==> src/rtl/mem_req_pkg.sv <==
// Shared memory-request types: command encodings and the {cmd, addr, dta} entry
// passed from the video clients through mem_req_fifo to mem_shim.
package mem_req_pkg;

    localparam int unsigned MEM_CMD_W  = 2;
    localparam int unsigned MEM_ADDR_W = 22;
    localparam int unsigned MEM_DATA_W = 64;

    localparam logic [MEM_CMD_W-1:0] CMD_NOOP    = 2'd0;
    localparam logic [MEM_CMD_W-1:0] CMD_REFRESH = 2'd1;
    localparam logic [MEM_CMD_W-1:0] CMD_READ    = 2'd2;
    localparam logic [MEM_CMD_W-1:0] CMD_WRITE   = 2'd3;

    typedef struct packed {
        logic [MEM_CMD_W-1:0]  cmd;
        logic [MEM_ADDR_W-1:0] addr;
        logic [MEM_DATA_W-1:0] dta;
    } mem_req_t;

    localparam int unsigned MEM_REQ_W = $bits(mem_req_t);

endpackage

==> src/rtl/mem_req_fifo_if.sv <==
// Push side (video clients) and pop side (mem_shim) of the memory request queue.
interface mem_req_fifo_if;
    import mem_req_pkg::*;

    logic [MEM_CMD_W-1:0]  mem_req_wr_cmd;
    logic [MEM_ADDR_W-1:0] mem_req_wr_addr;
    logic [MEM_DATA_W-1:0] mem_req_wr_dta;
    logic                  mem_req_wr_en;
    logic                  mem_req_wr_almost_full;
    logic                  mem_req_wr_full;

    logic                  mem_req_rd_en;
    logic [MEM_CMD_W-1:0]  mem_req_rd_cmd;
    logic [MEM_ADDR_W-1:0] mem_req_rd_addr;
    logic [MEM_DATA_W-1:0] mem_req_rd_dta;
    logic                  mem_req_rd_valid;

    // Requesting side: drives pushes and pops, observes flags and popped data.
    modport master (
        output mem_req_wr_cmd, mem_req_wr_addr, mem_req_wr_dta, mem_req_wr_en,
        input  mem_req_wr_almost_full, mem_req_wr_full,
        output mem_req_rd_en,
        input  mem_req_rd_cmd, mem_req_rd_addr, mem_req_rd_dta, mem_req_rd_valid
    );

    modport slave (
        input  mem_req_wr_cmd, mem_req_wr_addr, mem_req_wr_dta, mem_req_wr_en,
        output mem_req_wr_almost_full, mem_req_wr_full,
        input  mem_req_rd_en,
        output mem_req_rd_cmd, mem_req_rd_addr, mem_req_rd_dta, mem_req_rd_valid
    );

endinterface

==> src/rtl/mem_req_fifo_ram.sv <==
// Simple dual-port entry store: synchronous write, registered read address, so
// it fits a block RAM with an unregistered data output.
module mem_req_fifo_ram
    import mem_req_pkg::*;
#(
    parameter int unsigned AddrW = 4
) (
    input  logic             clk,
    input  logic             rst,
    input  logic             we_i,
    input  logic [AddrW-1:0] waddr_i,
    input  mem_req_t         wdata_i,
    input  logic [AddrW-1:0] raddr_i,
    output mem_req_t         rdata_o
);

    localparam int unsigned Depth = 1 << AddrW;

    mem_req_t         mem_q [Depth];
    logic [AddrW-1:0] raddr_q;

    always_ff @(posedge clk) begin
        if (we_i) begin
            mem_q[waddr_i] <= wdata_i;
        end
    end

    // Address register is reset so it tracks the read pointer from the first cycle.
    always_ff @(posedge clk or posedge rst) begin
        if (rst) begin
            raddr_q <= '0;
        end else begin
            raddr_q <= raddr_i;
        end
    end

    assign rdata_o = mem_q[raddr_q];

endmodule

==> src/rtl/mem_req_fifo.sv <==
// Memory request queue in front of mem_shim: pop-driven read port with a single
// output register, almost-full backpressure and a sticky overflow flag.
module mem_req_fifo
    import mem_req_pkg::*;
#(
    parameter int unsigned DEPTH_LOG2 = 4,
    parameter int unsigned AF_MARGIN  = 4
) (
    input  logic                clk,
    input  logic                rst,
    mem_req_fifo_if.slave       req,
    output logic [DEPTH_LOG2:0] fill_level,
    output logic                overflow
);

    localparam int unsigned CntW  = DEPTH_LOG2 + 1;
    localparam int unsigned Depth = 1 << DEPTH_LOG2;
    localparam logic [CntW-1:0] CountFull = CntW'(Depth);
    localparam logic [CntW-1:0] AfThresh  = CntW'(Depth - AF_MARGIN);

    logic [DEPTH_LOG2-1:0] wr_ptr_q, wr_ptr_d;
    logic [DEPTH_LOG2-1:0] rd_ptr_q, rd_ptr_d;
    logic [CntW-1:0]       count_q, count_d;
    logic                  overflow_q, overflow_d;
    logic                  rd_valid_q, rd_valid_d;
    mem_req_t              rd_entry_q, rd_entry_d;

    logic     full;
    logic     push;
    logic     pop;
    mem_req_t wr_entry;
    mem_req_t ram_rdata;

    assign full = (count_q == CountFull);

    assign wr_entry.cmd  = req.mem_req_wr_cmd;
    assign wr_entry.addr = req.mem_req_wr_addr;
    assign wr_entry.dta  = req.mem_req_wr_dta;

    always_comb begin
        push       = req.mem_req_wr_en && !full;
        pop        = req.mem_req_rd_en && (count_q != '0);
        wr_ptr_d   = wr_ptr_q;
        rd_ptr_d   = rd_ptr_q;
        count_d    = count_q;
        overflow_d = overflow_q;
        rd_valid_d = pop;
        rd_entry_d = rd_entry_q;

        if (push) begin
            wr_ptr_d = wr_ptr_q + 1'b1;
        end
        if (pop) begin
            rd_ptr_d   = rd_ptr_q + 1'b1;
            rd_entry_d = ram_rdata;
        end
        // A pop in the same cycle never frees room for a push refused on full.
        if (req.mem_req_wr_en && full) begin
            overflow_d = 1'b1;
        end
        count_d = count_q + CntW'(push) - CntW'(pop);
    end

    always_ff @(posedge clk or posedge rst) begin
        if (rst) begin
            wr_ptr_q   <= '0;
            rd_ptr_q   <= '0;
            count_q    <= '0;
            overflow_q <= 1'b0;
            rd_valid_q <= 1'b0;
            rd_entry_q <= '0;
        end else begin
            wr_ptr_q   <= wr_ptr_d;
            rd_ptr_q   <= rd_ptr_d;
            count_q    <= count_d;
            overflow_q <= overflow_d;
            rd_valid_q <= rd_valid_d;
            rd_entry_q <= rd_entry_d;
        end
    end

    // Read address looks one pointer ahead so the RAM already shows mem[rd_ptr_q].
    mem_req_fifo_ram #(
        .AddrW (DEPTH_LOG2)
    ) u_ram (
        .clk     (clk),
        .rst     (rst),
        .we_i    (push),
        .waddr_i (wr_ptr_q),
        .wdata_i (wr_entry),
        .raddr_i (rd_ptr_d),
        .rdata_o (ram_rdata)
    );

    assign req.mem_req_wr_full        = full;
    assign req.mem_req_wr_almost_full = (count_q >= AfThresh);
    assign req.mem_req_rd_valid       = rd_valid_q;
    assign req.mem_req_rd_cmd         = rd_entry_q.cmd;
    assign req.mem_req_rd_addr        = rd_entry_q.addr;
    assign req.mem_req_rd_dta         = rd_entry_q.dta;
    assign fill_level                 = count_q;
    assign overflow                   = overflow_q;

endmodule

==> src/flat_wrapper.sv <==
// flat-port wrapper written by rule: the top's interface ports become plain ports
module mem_req_fifo_flat import mem_req_pkg::*;
#(
    parameter int unsigned DEPTH_LOG2 = 4,
    parameter int unsigned AF_MARGIN  = 4
)
  (clk, rst, fill_level, overflow, req_mem_req_wr_cmd, req_mem_req_wr_addr, req_mem_req_wr_dta, req_mem_req_wr_en, req_mem_req_wr_almost_full, req_mem_req_wr_full, req_mem_req_rd_en, req_mem_req_rd_cmd, req_mem_req_rd_addr, req_mem_req_rd_dta, req_mem_req_rd_valid);
  mem_req_fifo_if req_i ();
  input  logic clk;
  input  logic rst;
  output logic [DEPTH_LOG2:0] fill_level;
  output logic overflow;
  input wire logic [$bits(req_i.mem_req_wr_cmd)-1:0] req_mem_req_wr_cmd;
  input wire logic [$bits(req_i.mem_req_wr_addr)-1:0] req_mem_req_wr_addr;
  input wire logic [$bits(req_i.mem_req_wr_dta)-1:0] req_mem_req_wr_dta;
  input wire logic [$bits(req_i.mem_req_wr_en)-1:0] req_mem_req_wr_en;
  output wire logic [$bits(req_i.mem_req_wr_almost_full)-1:0] req_mem_req_wr_almost_full;
  output wire logic [$bits(req_i.mem_req_wr_full)-1:0] req_mem_req_wr_full;
  input wire logic [$bits(req_i.mem_req_rd_en)-1:0] req_mem_req_rd_en;
  output wire logic [$bits(req_i.mem_req_rd_cmd)-1:0] req_mem_req_rd_cmd;
  output wire logic [$bits(req_i.mem_req_rd_addr)-1:0] req_mem_req_rd_addr;
  output wire logic [$bits(req_i.mem_req_rd_dta)-1:0] req_mem_req_rd_dta;
  output wire logic [$bits(req_i.mem_req_rd_valid)-1:0] req_mem_req_rd_valid;
  assign req_i.mem_req_wr_cmd = req_mem_req_wr_cmd;
  assign req_i.mem_req_wr_addr = req_mem_req_wr_addr;
  assign req_i.mem_req_wr_dta = req_mem_req_wr_dta;
  assign req_i.mem_req_wr_en = req_mem_req_wr_en;
  assign req_mem_req_wr_almost_full = req_i.mem_req_wr_almost_full;
  assign req_mem_req_wr_full = req_i.mem_req_wr_full;
  assign req_i.mem_req_rd_en = req_mem_req_rd_en;
  assign req_mem_req_rd_cmd = req_i.mem_req_rd_cmd;
  assign req_mem_req_rd_addr = req_i.mem_req_rd_addr;
  assign req_mem_req_rd_dta = req_i.mem_req_rd_dta;
  assign req_mem_req_rd_valid = req_i.mem_req_rd_valid;
  mem_req_fifo #(.DEPTH_LOG2(DEPTH_LOG2), .AF_MARGIN(AF_MARGIN)) u_core (.clk(clk), .rst(rst), .req(req_i), .fill_level(fill_level), .overflow(overflow));
endmodule
==> config.mk <==
export PLATFORM = ihp-sg13g2
export DESIGN_NAME = mem_req_fifo_flat
export DESIGN_NICKNAME = d
export VERILOG_FILES = /design/src/rtl/mem_req_pkg.sv /design/src/rtl/mem_req_fifo_if.sv /design/src/rtl/mem_req_fifo_ram.sv /design/src/rtl/mem_req_fifo.sv /design/src/flat_wrapper.sv
export SDC_FILE = /design/constraint.sdc
export NUM_CORES = 2
export LEC_CHECK = 0
export BUFFER_PORTS_ARGS = -buffer_cell sg13g2_buf_4
export CAP_MARGIN = 20
export CORE_ASPECT_RATIO = 0.6
export CORE_MARGIN = 35
export CORE_UTILIZATION = 60
export CTS_BUF_LIST = sg13g2_buf_8 sg13g2_buf_16
export CTS_CLUSTER_DIAMETER = 80
export CTS_CLUSTER_SIZE = 5
export DETAILED_ROUTE_END_ITERATION = 16
export PLACE_DENSITY = 0.9
export SETUP_SLACK_MARGIN = 0.1
export SYNTH_ARGS = -nofsm -noshare
export SYNTH_HDL_FRONTEND = slang
export SYNTH_HIERARCHICAL = 1
export SYNTH_SLANG_ARGS = --single-unit
==> constraint.sdc <==
create_clock -name clk -period 3.4 [get_ports clk]
set_input_delay 0.68 -clock clk [delete_from_list [all_inputs] [get_ports clk]]
set_output_delay 0.68 -clock clk [all_outputs]
set_load 0.1 [all_outputs]
==> reports/metrics.yaml <==
min_path_type: "register to register"
failed_checks: "fanout limit"
drt_wl_total_mm: 266
final_cell_count_no_fill: 6545
layout_min_cycle_time_ns: 2.63
synth_top_area_share_pct: 58.7
timing_hold_violations_final: 0
clock_latency_ns: 0.45
synthTopCellsByCount: "mux2_1, dfrbpq_1, mux4_1"
drtIter0Drc: 2581
syn-cell-area_mm2: 0.126
crit_path_max_incr_delay_ns: 0.60
path_class: "register to register"
cts_setup_buffers: 0
hpwl_mm: 175
vias: 42900
via_per_inst: 6.55
maxSlewViolCount: 0
port-buffer-count: 188
max_freq_mhz: 380
placed_cells: 6142
crit_chain: "or4_1 -> nor2_1 -> nor2b_1 -> nand3b_1 -> nor2_1 -> buf_4 -> buf_1 -> mux2_1"
outcome: "finished with violations"
wl_metal3_mm: 117
wl_metal4_mm: 11.7
grt_pass1_wl_mm: 390
min_path_cells: 1
grt.overflow.total: 0
tns_ns: 0
synth_most_common_cell: "mux2_1"
timing.rr.end: "u_core/u_ram/mem_q[13][18]$_DFFE_PP_"
gp_congestion: 0.488
critPathSlowestCell: "nor2_1"
rows: 93
rsz0062_at_grt: "false"
synth_cell_types: 36
worstHoldEndpoint: "u_core/overflow$_DFFE_PP0P_"
min_period_over_period_pct: 77.3
grt_max_degree: 17
synth_seq_cells: 1515
nNetsFinal: 6621
p_per_area_mw_per_mm2: 544
vdd_drop_max_v: 0.0263
clock-sinks: 1515
rrSetupSlack_ns: 0.77
die_w_um: 663
synthTopCellsByArea: "dfrbpq_1, mux2_1, mux4_1, buf_8, a22oi_1"
finalPower_mw: 84.5
ios: 189
yosys_warnings: 5
yosysSeqAreaShare_pct: 58.7
maxCapViolCount: 0
critical_path_arrival_ns: 2.94
cts_hold_buf: 0
fanout_violations: 1
cts_tree: "done"
antenna_found_initial: 1
die_h_um: 426
critPathRequiredTime_ns: 3.71
grt_pass1_vias: 46100
dieArea_mm2: 0.282
grt_usage_pct: 11.8
r2r_start: "u_core/fill_level[1]$_DFF_PP0_"
detail_route.wl_per_cell_um: 40.7
post_cts_resized: 0
leakagePower_nw: 4880
metal2Wirelength_mm: 138
ant_nets: 0
clock-root-buffer: "buf_16"
drc: 0
fp.coreArea_mm2: 0.208
start_util_pct: 60.7
num-fill-cells: 6763
relSlewSlack_pct: 60.7
synth_area_leader_cell: "dfrbpq_1"
start_kind: "register"
crit_path_max_fanout: 8
diodes: 0
cts.clk_slew.worst_paths_ns: 0.02
drive_above_1_share_pct: 10.9
syn2layout_area_growth_pct: 22.8
htree_num_levels: 6
min-delay-start: "u_core/overflow$_DFFE_PP0P_"
cts_made_buffers: 385
taps: 0
crit_path_end_kind: "register"
synth_flop_cell: "dfrbpq_1"
firstDrtPassIters: 5
tightest_slew_ns: 0.986
ff2ff_path_depth: 8
synthCells: 4364
setup_viol: 0
skew_ns: 0.0284
synth_area_per_cell_um2: 29.0
cp_common_cell: "nor2_1"
clockBufferDepth: 4
==> how the worst max path moves through the flow <==
| stage | depth (start not counted) | slack, ns | start | endpoint |
|---|---|---|---|---|
| final | 8 | 0.77 | u_core/fill_level[1]$_DFF_PP0_ | u_core/u_ram/mem_q[13][18]$_DFFE_PP_ |
| after global routing | 8 | 0.58 | u_core/fill_level[3]$_DFF_PP0_ | u_core/u_ram/mem_q[13][18]$_DFFE_PP_ |
| after floorplan | 1 | 0.74 | rst | u_core/fill_level[0]$_DFF_PP0_ |
| after global placement | 7 | 0.57 | req_mem_req_wr_en | u_core/u_ram/mem_q[13][58]$_DFFE_PP_ |
| after CTS | 8 | 0.73 | u_core/fill_level[1]$_DFF_PP0_ | u_core/u_ram/mem_q[13][18]$_DFFE_PP_ |
| after detailed placement | 7 | 0.56 | req_mem_req_wr_en | u_core/u_ram/mem_q[13][74]$_DFFE_PP_ |
==> cells in the final DEF (no fill, tap or decap), types with 2 or more instances in the layout <==
master,Yosys,routed
a221oi_1,2,2
a21o_1,2,2
a22oi_1,152,152
buf_16,28,401
mux4_1,319,319
o21ai_1,39,39
a21oi_1,2,2
nand3_1,59,59
buf_1,190,572
buf_8,144,8
nand4_1,19,19
nand2_1,128,128
mux2_1,1516,1516
nor4_1,2,2
nor3_2,4,4
dfrbpq_1,1515,1515
xor2_1,5,5
tiehi,1,1408
nand2b_2,3,3
buf_2,66,85
nor2b_1,8,8
xnor2_1,8,8
or4_1,2,2
buf_4,66,201
nor2_2,6,6
nand2b_1,54,54
nand2_2,2,2
inv_1,4,4
nor2_1,11,11
==> routing by layer <==
layer / vias up / share of wire (%) / track usage (%)
Metal1: 20600 / - / -
Metal2: 20900 / 52 / 28.4
Metal3: 1379 / 44 / 18.8
Metal4: 16 / 4.4 / 0.724
Metal5: - / 0.042 / 0
==> report_power, final <==
| group | total [mW] | internal (mW) | switching [mW] |
|---|---|---|---|
| Combinational | 20.9 | 11.3 | 9.65 |
| Sequential | 39.5 | 36.0 | 3.59 |
| Clock | 24.0 | 17.1 | 6.92 |
==> critical path, delay by kind of cell (launching register included) <==
family	cells	cell delay [ns]
mux	1	0.21
buf+inv	2	0.58
simple gates	5	1.45
flops	1	0.27
==> through the flow <==
stage | utilization, % | hold slack, ns | setup slack (ns) | instance area [um2]
2_1_floorplan | - | 0.259 | 0.740 | 137000
3_3_place_gp | 65.8 | 0.276 | 0.572 | 137000
3_5_place_dp | 65.8 | 0.279 | 0.561 | 137000
4_1_cts | 74.6 | 0.287 | 0.726 | 155000
5_1_grt | 74.6 | 0.298 | 0.581 | 155000
6_report | 74.6 | 0.283 | 0.771 | 155000
==> layout make-up <==
class | count | area (um2) | area share [%]
multi-input combinational | 2350 | 44600 | 28.7
inverter | 4 | 21.8 | 0.0140
clock inverter | 1 | 7.26 | 0.00467
sequential | 1515 | 74200 | 47.8
timing repair buffer | 865 | 8010 | 5.16
tie | 1408 | 10200 | 6.58
clock buffer | 402 | 18200 | 11.7
==> kinds of logic (layout without fill, tap and decap cells) <==
group                  Yosys count  in the layout  share of synthesized area, %
multiplexers                  1835           1835                          31.4
flip-flops                    1515           1515                          58.7
buffers and inverters          498           1272                          6.03
AND/OR/NAND/NOR                304            304                          2.09
AO/OA/AOI/OAI                  198            198                          1.65
XOR/XNOR                        13             13                         0.149
other                            1           1408                       0.00574
==> registers in the layout (all words and copies together) (netlist names) <==
signal	count
u_core/fill_level	5
u_core/req.mem_req_rd_dta	64
u_core/wr_ptr_q	4
u_core/u_ram/mem_q	1408
u_core/req.mem_req_rd_cmd	2
u_core/req.mem_req_rd_valid	1
u_core/u_ram/raddr_q	4
u_core/rd_ptr_q	4
u_core/req.mem_req_rd_addr	22
u_core/overflow	1
(Power assumes the default switching activity.)
